--- config.mk ---
export PLATFORM = asap7
export DESIGN_NAME = digit_counter_flat
export DESIGN_NICKNAME = d
export VERILOG_FILES = /design/src/rtl/digit_counter_if.sv /design/src/rtl/digit_counter.sv /design/src/flat_wrapper.sv
export SDC_FILE = /design/constraint.sdc
export NUM_CORES = 1
export LEC_CHECK = 0
export BUFFER_PORTS_ARGS = -buffer_cell BUFx4_ASAP7_75t_R
export CORE_MARGIN = 1
export CORE_UTILIZATION = 57
export CORNER = BC
export DETAILED_ROUTE_END_ITERATION = 16
export GPL_TIMING_DRIVEN = 0
export PLACE_DENSITY = 0.82
export SYNTH_ARGS = -nofsm -noshare
export SYNTH_HDL_FRONTEND = slang
export SYNTH_SLANG_ARGS = --single-unit
--- constraint.sdc ---
# times in ps, capacitances in fF
create_clock -name clk -period 210 [get_ports clk]
set_input_delay 10.5 -clock clk [delete_from_list [all_inputs] [get_ports clk]]
set_output_delay 10.5 -clock clk [all_outputs]
set_load 1 [all_outputs]
--- src/rtl/digit_counter_if.sv ---
// digit_counter_if: control, load and status bundle of a digit_counter.
// master drives controls and load data; slave returns the count and flags.
interface digit_counter_if #(
  parameter int DIGITS = 4,
  parameter int DW     = 4
);
  logic                 en;
  logic                 up;
  logic                 load;
  logic [DIGITS*DW-1:0] load_val;
  logic [DIGITS*DW-1:0] count;
  logic                 cout;
  logic                 at_zero;
  logic                 at_max;

  modport master (
    output en, up, load, load_val,
    input  count, cout, at_zero, at_max
  );

  modport slave (
    input  en, up, load, load_val,
    output count, cout, at_zero, at_max
  );
endinterface

--- src/rtl/digit_counter.sv ---
// digit_counter: cascaded modulo-BASE up/down counter with parallel load and terminal flags.
// Define DIGIT_COUNTER_SAT_EN to hold at all-(BASE-1) / all-0 instead of wrapping.
module digit_counter #(
  parameter int DIGITS = 4,
  parameter int BASE   = 10,
  parameter int DW     = 4
) (
  input logic            clk,
  input logic            reset,
  digit_counter_if.slave bus
);
  localparam logic [DW-1:0] MAX_D  = DW'(BASE - 1);
  localparam logic [DW-1:0] ZERO_D = DW'(0);
  localparam logic [DW-1:0] ONE_D  = DW'(1);

  logic [DW-1:0] digit_r     [DIGITS];
  logic [DW-1:0] stepped_s   [DIGITS];
  logic [DW-1:0] digit_nxt_s [DIGITS];
  logic          cout_r;
  logic          cout_nxt_s;
  logic          all_zero_s;
  logic          all_max_s;
  logic          wrap_s;

  function automatic logic [DW-1:0] step_digit(input logic [DW-1:0] d, input logic dir);
    logic [DW-1:0] r;
    if (dir) begin
      r = (d == MAX_D) ? ZERO_D : d + ONE_D;
    end else begin
      r = (d == ZERO_D) ? MAX_D : d - ONE_D;
    end
    return r;
  endfunction

  // Out-of-range load digits collapse to 0 so the state never leaves 0..BASE-1.
  function automatic logic [DW-1:0] sanitize_digit(input logic [DW-1:0] d);
    return (d > MAX_D) ? ZERO_D : d;
  endfunction

  // Terminal detection across all digits; wrap_s is the terminal value for the current direction.
  always_comb begin
    all_zero_s = 1'b1;
    all_max_s  = 1'b1;
    for (int i = 0; i < DIGITS; i++) begin
      all_zero_s = all_zero_s & (digit_r[i] == ZERO_D);
      all_max_s  = all_max_s  & (digit_r[i] == MAX_D);
    end
    wrap_s = bus.up ? all_max_s : all_zero_s;
  end

  // Ripple enable: digit i steps only when every lower digit is at its terminal value.
  always_comb begin
    logic ripple;
    ripple = 1'b1;
    for (int i = 0; i < DIGITS; i++) begin
      stepped_s[i] = ripple ? step_digit(digit_r[i], bus.up) : digit_r[i];
      ripple       = ripple & (bus.up ? (digit_r[i] == MAX_D) : (digit_r[i] == ZERO_D));
    end
  end

  // Next-state selection: load beats count enable, otherwise hold.
  always_comb begin
    for (int i = 0; i < DIGITS; i++) begin
      digit_nxt_s[i] = digit_r[i];
    end
    cout_nxt_s = 1'b0;
    if (bus.load) begin
      for (int i = 0; i < DIGITS; i++) begin
        digit_nxt_s[i] = sanitize_digit(bus.load_val[i*DW +: DW]);
      end
    end else if (bus.en) begin
`ifdef DIGIT_COUNTER_SAT_EN
      if (!wrap_s) begin
        for (int i = 0; i < DIGITS; i++) begin
          digit_nxt_s[i] = stepped_s[i];
        end
      end else begin
        cout_nxt_s = 1'b0;
      end
`else
      for (int i = 0; i < DIGITS; i++) begin
        digit_nxt_s[i] = stepped_s[i];
      end
      cout_nxt_s = wrap_s;
`endif
    end else begin
      cout_nxt_s = 1'b0;
    end
  end

  // State register with synchronous active-low reset.
  always_ff @(posedge clk) begin
    if (!reset) begin
      for (int i = 0; i < DIGITS; i++) begin
        digit_r[i] <= ZERO_D;
      end
      cout_r <= 1'b0;
    end else begin
      for (int i = 0; i < DIGITS; i++) begin
        digit_r[i] <= digit_nxt_s[i];
      end
      cout_r <= cout_nxt_s;
    end
  end

  for (genvar g = 0; g < DIGITS; g++) begin : g_pack
    assign bus.count[g*DW +: DW] = digit_r[g];
  end

  assign bus.cout    = cout_r;
  assign bus.at_zero = all_zero_s;
  assign bus.at_max  = all_max_s;
endmodule

--- src/flat_wrapper.sv ---
// flat-port wrapper written by rule: the top's interface ports become plain ports
module digit_counter_flat 
#(
  parameter int DIGITS = 4,
  parameter int BASE   = 10,
  parameter int DW     = 4
)
  (clk, reset, bus_en, bus_up, bus_load, bus_load_val, bus_count, bus_cout, bus_at_zero, bus_at_max);
  digit_counter_if #(.DIGITS(DIGITS), .DW(DW)) bus_i ();
  input logic clk;
  input logic reset;
  input wire logic [$bits(bus_i.en)-1:0] bus_en;
  input wire logic [$bits(bus_i.up)-1:0] bus_up;
  input wire logic [$bits(bus_i.load)-1:0] bus_load;
  input wire logic [$bits(bus_i.load_val)-1:0] bus_load_val;
  output wire logic [$bits(bus_i.count)-1:0] bus_count;
  output wire logic [$bits(bus_i.cout)-1:0] bus_cout;
  output wire logic [$bits(bus_i.at_zero)-1:0] bus_at_zero;
  output wire logic [$bits(bus_i.at_max)-1:0] bus_at_max;
  assign bus_i.en = bus_en;
  assign bus_i.up = bus_up;
  assign bus_i.load = bus_load;
  assign bus_i.load_val = bus_load_val;
  assign bus_count = bus_i.count;
  assign bus_cout = bus_i.cout;
  assign bus_at_zero = bus_i.at_zero;
  assign bus_at_max = bus_i.at_max;
  digit_counter #(.DIGITS(DIGITS), .BASE(BASE), .DW(DW)) u_core (.clk(clk), .reset(reset), .bus(bus_i));
endmodule
== Word-level counts from Yosys, hierarchy flattened ==
Memory sizes are Yosys's and may differ from the RTL's.
Cells that the tools add are included.
Storage, ports and cells
  memories kept: 1
  bits in registers: 1
  memory bits (writable): 16
  output and inout port bits: 19
  logic and storage cells: 68
  input port bits: 21
Operators by class
  mux-type cells: 31
  equal/unequal tests: 4
  reduce and logical (&&, ||, !) cells: 5
  order comparisons: 4
  bitwise gates (word level): 14
  add/subtract/negate cells: 8
Memories
  u_core.digit_r: words 4, bits a word 4, rd ports 4, clocked after memory_dff 0, wr ports 4, RTL line digit_counter.sv:16  | logic [DW-1:0] digit_r [DIGITS];
Operators by type and width (number)
  $mux 4: 23
  $mux 16: 2
  $add 4x1->4 const B: 4
  $eq 4x4->1 const B: 4
  $gt 4x4->1 const B: 4
  $logic_not 4->1: 4
  $sub 4x1->4 const B: 4
  $and 1x1->1: 8
  $mux 1: 6
  $or 1x1->1: 4
  $reduce_or 3->1: 1
  $not 1->1: 2

== Depth between registers and ports, before layout ==
Gate-level depths: netlist of the first run.
  depth in word-level cells: 8
  mapped depth: 8
  depth with buffers taken out: 5

== Worst setup path after synthesis of the first run ==
No wires, ideal clock.
  path kind: reg-to-reg
  start point: mem u_core.digit_r[0][0]
  end point: reg u_core.cout_r, in the netlist u_core.bus.cout
  cell stages (with the launch flop): 7
  arrival time: 171.3 ps
  library setup time: 15.4 ps
  period minus slack after synthesis: 186.7 ps
  required time: 194.6 ps
  slack: 23.3 ps
  path buffers: 1
  cell sequence: DFFHQNx1 > BUFx6f > AND3x1 > AND5x1 > AND5x2 > AO21x1 > AND4x2
RTL lines
  start: declaration: RTL line digit_counter.sv:16
  end signal: assignment: RTL line digit_counter.sv:102  | cout_r <= cout_nxt_s;
  end: declaration: RTL line digit_counter.sv:19  | logic cout_r;

==> out/qor.yml, run 1 <==
status:
  status: "finished, final reports clean"
route:
  route.m3.wl_um: 324
  avgRoutedWirePerCell_um: 1.88
  drt-total-wl_um: 658
  ant_nets: 0
  dr.pass1.iters: 4
  vias_per_cell: 7.31
  wl_m4_um: 87
  vias: 2560
  drtIter0Drc: 48
  wl_m2_um: 230
  drc: 0
placement:
  place_congestion: 0.519
  place_area_um2: 33.3
  dpl.hpwl_um: 482
  io_buffers: 38
  placedCellCount: 339
setup_path:
  end_kind: "output port"
  reg2reg_slack_ps: 9
  r2r-start: "u_core.digit_r[0][0]$_SDFFE_PN0P_"
  rr_endpoint: "u_core.digit_r[2][1]$_SDFFE_PN0P_"
  crit_arrival_ps: 197
  setup.worst_path.end: "bus_at_zero"
  reg2regPathDepth: 8
  crit_type: "reg -> out"
  crit_start: "u_core.digit_r[0][3]$_SDFFE_PN0P_"
  cp-start-kind: "register"
  crit_fanout: 8
  crit_required_ps: 200
min_path:
  hp-class: "in -> reg"
logic_synthesis:
  async_reset_ff_share_pct: 0
  synth_xor_xnor_area_share_pct: 5.17
  synth_area_leaders: "DFFHQNx1 18%, AO21x1 8.5%, OA211x2 7.1%, OA21x2 5.1%, AND4x1 4.7%"
  synth_top_area_share_pct: 17.7
  ys_top_cells_by_count: "27 x AO21x1, 21 x INVx1, 17 x BUFx2, 17 x DFFHQNx1, 17 x OA211x2"
  synth_top_area_cell: "DFFHQNx1"
  ys_seq_elements: 17
  syn-cell-area_um2: 27.9
  ys_seq_area_share_pct: 17.7
  synth-simple-area-share_pct: 30.9
  ys_warn_count: 1
  synth.avg_cell_area_um2: 0.111
  synth_compound_area_share_pct: 33.9
  synth-main-ff-cell: "DFFHQNx1"
  synth_comb_area_leader: "compound AO/OA/AOI/OAI gates"
  synthCells: 251
  yosysMostFrequentCell: "AO21x1"
  synth_fa_ha_area_share_pct: 0
  syn_nets: 272
  ys_types: 32
power:
  leakage_nw: 22.5
  p_per_area_nw_per_um2: 12400
  vdd_drop_max_mv: 2.96
global_route:
  grt_max_degree: 11
  grt_use_total_pct: 10.2
  grt_pass1_vias: 2294
  grt_pass1_wl_mm: 1.05
  grt_overflow: 0
layout:
  fin_area_um2: 34.2
  fin_cells: 350
  antennaDiodeCount: 0
  nFillCells: 264
  drive_above_1_share_pct: 45.7
  area_delta_synth_final_pct: 22.3
  nets: 322
clocking:
  htreeDepth: 1
  cts_root_buf: "BUFx2"
  worstSkewPairLatency_ps: 34
  clk_path_buf_depth: 2
  cts_tree: "built"
  clk_pin_slew_ps: 24
  numCtsBuffers: 3
  numClockSinks: 17
sta:
  fin_crit_sh_pct: 98.7
  fin_crit_ps: 207
  setup_viol: 0
  timing.fmax_ghz: 4.83
  max-slew-margin-rel_pct: 79.3
  tightestPinTransition_ps: 66.4
  hold_viol_final: 0
  hold_ws_ps: 3.30
  fin_skew_ps: 2.17
  slew_violations: 0
floorplanning:
  rows: 25
  io-pin-count: 40
  start_util_pct: 59.4
  fp.dieH_um: 9
  die-width_um: 9
  core_area_um2: 47.0
  dieArea_um2: 81.0
job:
  cap_violations: 0
## how the worst min path moves through the flow
stage                               start                                end  cells after the start
final                     bus_load_val[7]  u_core.digit_r[1][3]$_SDFFE_PN0P_                      3
after global routing      bus_load_val[7]  u_core.digit_r[1][3]$_SDFFE_PN0P_                      3
after CTS                 bus_load_val[7]  u_core.digit_r[1][3]$_SDFFE_PN0P_                      3
after detailed placement           bus_en         u_core.bus.cout$_SDFF_PP0_                      2
after global placement             bus_en         u_core.bus.cout$_SDFF_PP0_                      2
after floorplan                    bus_en         u_core.bus.cout$_SDFF_PP0_                      1
## per-layer routing
metal	share of wire, %	GRT usage [%]	vias up
M7	0	0	-
M6	0	0	0
M5	2.3	2.34	0
M4	13	2.55	26
M3	49	21.6	208
M2	35	22.5	1319
M1	-	-	1007
## power by group
part / internal [mW] / total (mW) / leakage [nW] / switching, mW
clock: 0.0255 / 0.0669 / 0.174 / 0.0414
sequential: 0.133 / 0.140 / 2.75 / 0.00766
combinational: 0.115 / 0.216 / 19.6 / 0.101
## worst max-delay path: stages (launching register included)
cell and delay, ps:
DFFHQNx1 41, BUFx6f 17, AND3x1 22, AND5x1 32, AND5x2 31, BUFx4 19
## layout make-up
cell class                 instances  area, um^2  share of cell area, %
inverter                          25        1.15                   3.37
sequential                        17        4.96                   14.5
tap                               50        1.46                   4.27
clock buffer                       4       0.292                  0.854
buffer                            26        2.29                   6.70
multi-input combinational        183        19.5                   57.2
timing repair buffer              45        4.48                   13.1
## metrics by stage
| step | utilization [%] | TNS [ps] | worst slack (ps) | power [mW] |
|---|---|---|---|---|
| floorplan | - | 0 | 23.3 | 0.305 |
| global placement | 70.8 | 0 | 17.2 | 0.352 |
| detailed placement | 70.8 | 0 | 16.5 | 0.353 |
| CTS | 71.5 | 0 | 3.80 | 0.416 |
| global route | 72.7 | -0.284 | -0.284 | 0.434 |
| finish | 72.7 | 0 | 2.82 | 0.423 |
## logic make-up after synthesis
family,after synthesis
buf+inv,51
simple gates,91
flops,17
xor+xnor,9
compound gates,83
## registers in the layout, indices dropped and copies added (netlist names)
name and flops:
u_core.digit_r 16, u_core.bus.cout 1
## cells in the final DEF, fill, tap and decap left out, drive strengths merged, types with 5 or more instances in the layout
cell type / n
NOR2: 12
AOI211: 7
OA21: 14
OA211: 17
INV: 25
AND3: 14
NAND2: 10
OR4: 9
OR3: 13
BUF: 75
AO21: 27
XNOR2: 6
AND4: 14
DFFHQN: 17
AOI21: 5
AND2: 12
## timing repair
item,4_1_cts,5_1_grt
endpoints found under the hold margin,1,0
setup endpoints to repair,0,1
hold buffers,1,0
setup buffers,0,6
resized for setup,0,0
Power figures use the tool's default switching activity.
==> run 2: changes to the inputs <==
Settings changed: CORE_ASPECT_RATIO from default to 1.4, PLACE_DENSITY 0.82 to default, PLACE_DENSITY_LB_ADDON from default to 0.05.
==> run 2 against run 1 <==
Global-route usage up 0.088 points. Clock-buffer cell count unchanged. Cell area up 1.5%. Final cell count up 3.4%. Routed wire length up 2.1%. Register-to-register slack about the same. Clock skew up 0.48 ps. Largest cell class unchanged. Worst setup slack better by 1.6 ps. Non-clock buffer count up 2.
==> out/qor.yml, run 2 (synthesized netlist as in run 1, its figures left out) <==
job:
  cap_violations: 0  # unchanged
setup_path:
  reg2regPathDepth: 8  # unchanged
  cp-start-kind: "register"  # unchanged
  rr_endpoint: "u_core.digit_r[2][1]$_SDFFE_PN0P_"  # unchanged
  crit_start: "u_core.digit_r[0][2]$_SDFFE_PN0P_"  # was u_core.digit_r[0][3]$_SDFFE_PN0P_
  reg2reg_slack_ps: 9  # about the same
  r2r-start: "u_core.digit_r[0][0]$_SDFFE_PN0P_"  # unchanged
  end_kind: "output port"  # unchanged
  crit_required_ps: 200  # about the same
  crit_fanout: 6  # was 8
  setup.worst_path.end: "bus_at_zero"  # unchanged
  crit_type: "reg -> out"  # unchanged
  crit_arrival_ps: 195  # was 197 ps
global_route:
  grt_pass1_wl_mm: 1.07  # was 1.05 mm
  grt_use_total_pct: 10.3  # was 10.2%
  grt_pass1_vias: 2361  # was 2294
  grt_max_degree: 11  # unchanged
  grt_overflow: 0  # unchanged
sta:
  max-slew-margin-rel_pct: 79.6  # was 79.3%
  tightestPinTransition_ps: 65.2  # was 66.4 ps
  fin_crit_sh_pct: 97.9  # was 98.7%
  worst_slack_ps: 4.42  # was 2.82 ps
  setup_viol: 0  # unchanged
  slew_violations: 0  # unchanged
  hold_viol_final: 0  # unchanged
  fin_skew_ps: 2.65  # was 2.17 ps
  fin_crit_ps: 206  # was 207 ps
  rsz0062_at_grt: "no"
  timing.fmax_ghz: 4.86  # was 4.83 GHz
  setup-tns-final_ps: 0  # unchanged
status:
  status: "finished, final reports clean"  # unchanged
clocking:
  cts_resized: 0  # unchanged
  worstSkewPairLatency_ps: 34  # about the same
  htreeDepth: 1  # unchanged
  clk_pin_slew_ps: 24  # about the same
  cts_tree: "built"  # unchanged
  clk_path_buf_depth: 2  # unchanged
  numClockSinks: 17  # unchanged
  numCtsBuffers: 3  # unchanged
  cts_root_buf: "BUFx2"  # unchanged
route:
  drt-total-wl_um: 672  # was 658 um
  drtIter0Drc: 54  # was 48
  drc: 0  # unchanged
  vias_per_cell: 7.13  # was 7.31
  ant_nets: 0  # unchanged
  dr.pass1.iters: 2  # was 4
  vias: 2580  # was 2560
  avgRoutedWirePerCell_um: 1.86  # was 1.88 um
placement:
  dpl.hpwl_um: 495  # was 482 um
  placedCellCount: 349  # was 339
  io_buffers: 38  # unchanged
  post-place-ws_ps: 17.0  # was 16.5 ps
  place_congestion: 0.554  # was 0.519
floorplanning:
  rows: 30  # was 25
  dieArea_um2: 81.4  # was 81.0 um^2
  io-pin-count: 40  # unchanged
  start_util_pct: 58.6  # was 59.4%
  fp.dieH_um: 10.3  # was 9 um
  die-width_um: 7.92  # was 9 um
  core_area_um2: 47.7  # was 47.0 um^2
layout:
  area_delta_synth_final_pct: 24.2  # was 22.3%
  utilization_pct: 72.8  # was 72.7%
  regMostFlops: "u_core.digit_r"  # unchanged
  nets: 324  # was 322
  largest_reg_flops: 16  # unchanged
  final_cell_mix: "38 x BUFx4, 27 x AO21x1, 22 x BUFx2, 21 x INVx1"  # unchanged
  drive_above_1_share_pct: 46.0  # was 45.7%
  final_common_cell: "BUFx4"  # unchanged
  fin_cells: 362  # was 350
  antennaDiodeCount: 0  # unchanged
power:
  total_power_uw: 426  # was 423 uW
  vdd_drop_max_mv: 7.08  # was 2.96 mV
  leakage_nw: 22.9  # was 22.5 nW
  p_per_area_nw_per_um2: 12300  # was 12400 nW/um^2
min_path:
  hp-class: "in -> reg"  # unchanged
[run 2: per-layer routing]
metal	vias to the layer above	routed length, um	share of wire, %	track usage [%]
M1	1011	-	-	-
M2	1381	227	34	21.2
M3	167	356	53	22.3
M4	21	67	10	2.70
M5	0	20	3.0	3.08
M6	0	0	0	0
M7	-	0	0	0
[run 2: repair_timing]
item                                    4_1_cts  5_1_grt
hold buffers                                  1        0
setup buffers                                 0        8
hold endpoints to repair                      1        0
endpoints found under the setup margin        0        1
[run 2: area by class of cell]
cell class              instances  area, um^2
repair buffers                 47        4.71
plain buffers                  26        2.29
flip-flops and latches         17        4.96
well taps                      60        1.75
multi-input cells             183        19.5
clock buffers                   4       0.292
inverters                      25        1.15
fillers                       286        13.0
[run 2: stage by stage]
step	area [um^2]	hold slack, ps
CTS	33.9	3.07
floorplan	27.9	11.3
global route	34.7	1.84
detailed placement	33.6	34.8
global placement	33.6	34.3
finish	34.7	3.37
[run 2: power by group]
group / leakage (nW) / switching, mW / total [mW] / internal [mW]
sequential: 2.75 / 0.00768 / 0.140 / 0.133
combinational: 20.0 / 0.101 / 0.218 / 0.117
clock: 0.174 / 0.0415 / 0.0670 / 0.0255
total: 22.9 / 0.150 / 0.426 / 0.275
[run 2: worst min path at each step]
stage	to	cells after the start	startpoint
6_report	u_core.digit_r[1][3]$_SDFFE_PN0P_	3	bus_load_val[7]
3_5_place_dp	u_core.bus.cout$_SDFF_PP0_	2	bus_en
4_1_cts	u_core.digit_r[1][3]$_SDFFE_PN0P_	3	bus_load_val[7]
2_1_floorplan	u_core.bus.cout$_SDFF_PP0_	1	bus_en
3_3_place_gp	u_core.bus.cout$_SDFF_PP0_	2	bus_en
5_1_grt	u_core.digit_r[1][3]$_SDFFE_PN0P_	3	bus_load_val[7]
[run 2: critical path, stage by stage (launching register included)]
cell	delay, ps
DFFHQNx1	42
BUFx6f	15
AND3x1	21
AND5x1	32
AND5x2	31
BUFx4	19
==> run 3: changes to the inputs <==
Settings changed: ABC_AREA from default to 1.
==> run 3 against run 2 <==
Via count is 19% lower. Sequential share of layout area increased by 0.50 points. Worst hold slack improved by 0.15 ps. Utilization fell by 1.8 points. Clock power up 3%. Final cell count down 4.1%. Critical path depth is the same.
==> out/qor.yml, run 3 <==
layout:
  largest_reg_flops: 16  # unchanged
  final_common_cell: "BUFx4"  # unchanged
  fin_cells: 347  # was 362
  utilization_pct: 71.0  # was 72.8%
  nFillCells: 295  # was 286
  regMostFlops: "u_core.digit_r"  # unchanged
  antennaDiodeCount: 0  # unchanged
  fin_area_um2: 33.5  # was 34.7 um^2
  final_cell_mix: "39 x BUFx4, 26 x NAND2x1, 25 x INVx1, 25 x AOI21x1, 24 x NOR2x1"  # was 38 x BUFx4, 27 x AO21x1, 22 x BUFx2, 21 x INVx1
  nets: 309  # was 324
  drive_above_1_share_pct: 36.6  # was 46.0%
  area_delta_synth_final_pct: 21.8  # was 24.2%
sta:
  timing.fmax_ghz: 5.13  # was 4.86 GHz
  tightestPinTransition_ps: 56.1  # was 65.2 ps
  hold_viol_final: 0  # unchanged
  rsz0062_at_grt: "no"  # unchanged
  fin_skew_ps: 2.35  # was 2.65 ps
  hold_ws_ps: 3.51  # was 3.37 ps
  setup_viol: 0  # unchanged
  setup-tns-final_ps: 0  # unchanged
  max-slew-margin-rel_pct: 82.5  # was 79.6%
  fin_crit_sh_pct: 92.7  # was 97.9%
  fin_crit_ps: 195  # was 206 ps
  slew_violations: 0  # unchanged
power:
  combPwrFrac_pct: 49.2  # was 51.3%
  p_sw_uw: 171  # was 150 uW
  power_switching_share_pct: 40.2  # was 35.3%
  vdd_drop_max_mv: 5.23  # was 7.08 mV
  p_per_area_nw_per_um2: 12700  # was 12300 nW/um^2
  clockPowerShare_pct: 16.2  # was 15.7%
  leakage_nw: 20.5  # was 22.9 nW
  power_frac_seq_pct: 34.7  # was 33.0%
  p_int_uw: 255  # was 275 uW
clocking:
  worstSkewPairLatency_ps: 34  # about the same
  clk_pin_slew_ps: 24  # about the same
  numClockSinks: 17  # unchanged
  htreeDepth: 1  # unchanged
  cts_tree: "built"  # unchanged
  cts_root_buf: "BUFx2"  # unchanged
  clk_path_buf_depth: 2  # unchanged
  postCtsSetupBuffers: 0  # unchanged
  numCtsBuffers: 3  # unchanged
  cts_resized: 0  # unchanged
  ctsHoldBuffers: 0  # was 1
setup_path:
  critPathBufInv: 1  # was 2
  rr_endpoint: "u_core.digit_r[3][3]$_SDFFE_PN0P_"  # was u_core.digit_r[2][1]$_SDFFE_PN0P_
  path_cells: "NAND2x2 > NOR2x2 > AND3x1 > AND2x2 > BUFx4"  # was BUFx6f > AND3x1 > AND5x1 > AND5x2 > BUFx4
  crit_type: "reg -> out"  # unchanged
  crit_start: "u_core.digit_r[2][1]$_SDFFE_PN0P_"  # was u_core.digit_r[0][2]$_SDFFE_PN0P_
  reg2reg_slack_ps: 17  # was 9 ps
  crit_required_ps: 200  # about the same
  r2r-start: "u_core.digit_r[2][3]$_SDFFE_PN0P_"  # was u_core.digit_r[0][0]$_SDFFE_PN0P_
  reg2regPathDepth: 9  # was 8
  cpLargestDelayFamily: "simple AND/OR/NAND/NOR gates"  # unchanged
  crit_fanout: 5  # was 6
  end_kind: "output port"  # unchanged
  crit_cells: 5  # unchanged
  cp-start-kind: "register"  # unchanged
  crit_arrival_ps: 184  # was 195 ps
  cp_slowest_stage_delay_ps: 56  # was 42 ps
  setup.worst_path.end: "bus_at_zero"  # unchanged
  cpMaxStageDelayCell: "DFFHQNx1"  # unchanged
route:
  vias: 2093  # was 2580
  drt-total-wl_um: 548  # was 672 um
  dr.pass1.iters: 2  # unchanged
  avgRoutedWirePerCell_um: 1.58  # was 1.86 um
  drc: 0  # unchanged
  drtIter0Drc: 8  # was 54
  vias_per_cell: 6.03  # was 7.13
  ant_nets: 0  # unchanged
floorplanning:
  core_area_um2: 47.2  # was 47.7 um^2
  start_util_pct: 58.3  # was 58.6%
  die-width_um: 7.87  # was 7.92 um
  io-pin-count: 40  # unchanged
  fp.dieH_um: 10.2  # was 10.3 um
  dieArea_um2: 80.5  # was 81.4 um^2
  rows: 30  # unchanged
global_route:
  grt_overflow: 0  # unchanged
  grt_pass1_vias: 2090  # was 2361
  grt_pass1_wl_um: 901  # was 1.07 mm
  grt_use_total_pct: 8.93  # was 10.3%
  grt_max_degree: 11  # unchanged
logic_synthesis:
  ys_seq_area_share_pct: 18.0  # was 17.7%
  synth-main-ff-cell: "DFFHQNx1"  # unchanged
  ys_seq_elements: 17  # unchanged
  synth_top_area_cell: "DFFHQNx1"  # unchanged
  syn-cell-area_um2: 27.5  # was 27.9 um^2
  ys_warn_count: 1  # unchanged
  synth.avg_cell_area_um2: 0.113  # was 0.111 um^2
  ys_top_cells_by_count: "26 x NAND2x1, 25 x AOI21x1, 25 x INVx1"  # was 27 x AO21x1, 21 x INVx1, 17 x BUFx2, 17 x DFFHQNx1, 17 x OA211x2
  synth_area_leaders: "DFFHQNx1 18%, AOI21x1 11%, OAI21x1 8.5%, NAND2x1 8.3%, NOR2x1 7.6%"  # was DFFHQNx1 18%, AO21x1 8.5%, OA211x2 7.1%, OA21x2 5.1%, AND4x1 4.7%
  synth_top_area_share_pct: 18.0  # was 17.7%
  yosysMostFrequentCell: "NAND2x1"  # was AO21x1
  synthCells: 244  # was 251
  syn_nets: 265  # was 272
  async_reset_ff_share_pct: 0  # unchanged
  ys_types: 28  # was 32
min_path:
  hp-class: "in -> reg"  # unchanged
placement:
  place_area_um2: 33.2  # was 33.6 um^2
  place_congestion: 0.533  # was 0.554
  placedCellCount: 342  # was 349
  dpl.hpwl_um: 452  # was 495 um
  io_buffers: 38  # unchanged
status:
  status: "finished, final reports clean"  # unchanged
job:
  cap_violations: 0  # unchanged
-- run 3: cell type report --
| type | count | area [um^2] | area share, % |
|---|---|---|---|
| well taps | 60 | 1.75 | 5.22 |
| clock buffers | 4 | 0.292 | 0.870 |
| repair buffers | 39 | 3.95 | 11.8 |
| plain buffers | 13 | 1.44 | 4.31 |
| flip-flops and latches | 17 | 4.96 | 14.8 |
| inverters | 35 | 1.79 | 5.35 |
| multi-input cells | 179 | 19.3 | 57.7 |
-- run 3: logic make-up (layout without fill, tap and decap cells) --
family	Yosys count	count (layout)	synth area share, %
compound gates	80	80	33.0
xor+xnor	6	6	3.50
buf+inv	48	91	11.8
flops	17	17	18.0
simple gates	93	93	33.7
-- run 3: how the worst min path moves through the flow --
stage,depth (start not counted),slack (ps),endpoint,start
floorplan,2,21,u_core.digit_r[2][2]$_SDFFE_PN0P_,bus_load_val[11]
global placement,3,40,u_core.digit_r[2][2]$_SDFFE_PN0P_,bus_load_val[11]
detailed placement,3,40,u_core.digit_r[2][2]$_SDFFE_PN0P_,bus_load_val[11]
CTS,3,0.4,u_core.digit_r[2][2]$_SDFFE_PN0P_,bus_load_val[11]
global route,2,3,u_core.digit_r[0][0]$_SDFFE_PN0P_,reset
finish,2,4,u_core.digit_r[0][0]$_SDFFE_PN0P_,reset
-- run 3: layer usage --
layer	vias up	global-route usage (%)	wire length (um)
M7	-	0	0
M6	0	0	0
M5	0	2.87	18
M4	22	2.61	43
M3	90	19.8	292
M2	1095	17.7	193
M1	886	-	-
-- run 3: metrics by stage --
step / total power, mW / setup slack, ps
after floorplan: 0.315 / 30.9
after global placement: 0.361 / 18.7
after detailed placement: 0.362 / 17.2
after CTS: 0.427 / 15.9
after global routing: 0.440 / 8.71
final: 0.426 / 15.2
-- run 3: power groups by stage --
stage / combinational [mW] / clock [mW] / sequential, mW
final: 0.210 / 0.0689 / 0.148
after global routing: 0.219 / 0.0722 / 0.149
after CTS: 0.210 / 0.0691 / 0.148
after detailed placement: 0.210 / 0 / 0.153
after global placement: 0.209 / 0 / 0.153
after floorplan: 0.164 / 0 / 0.151
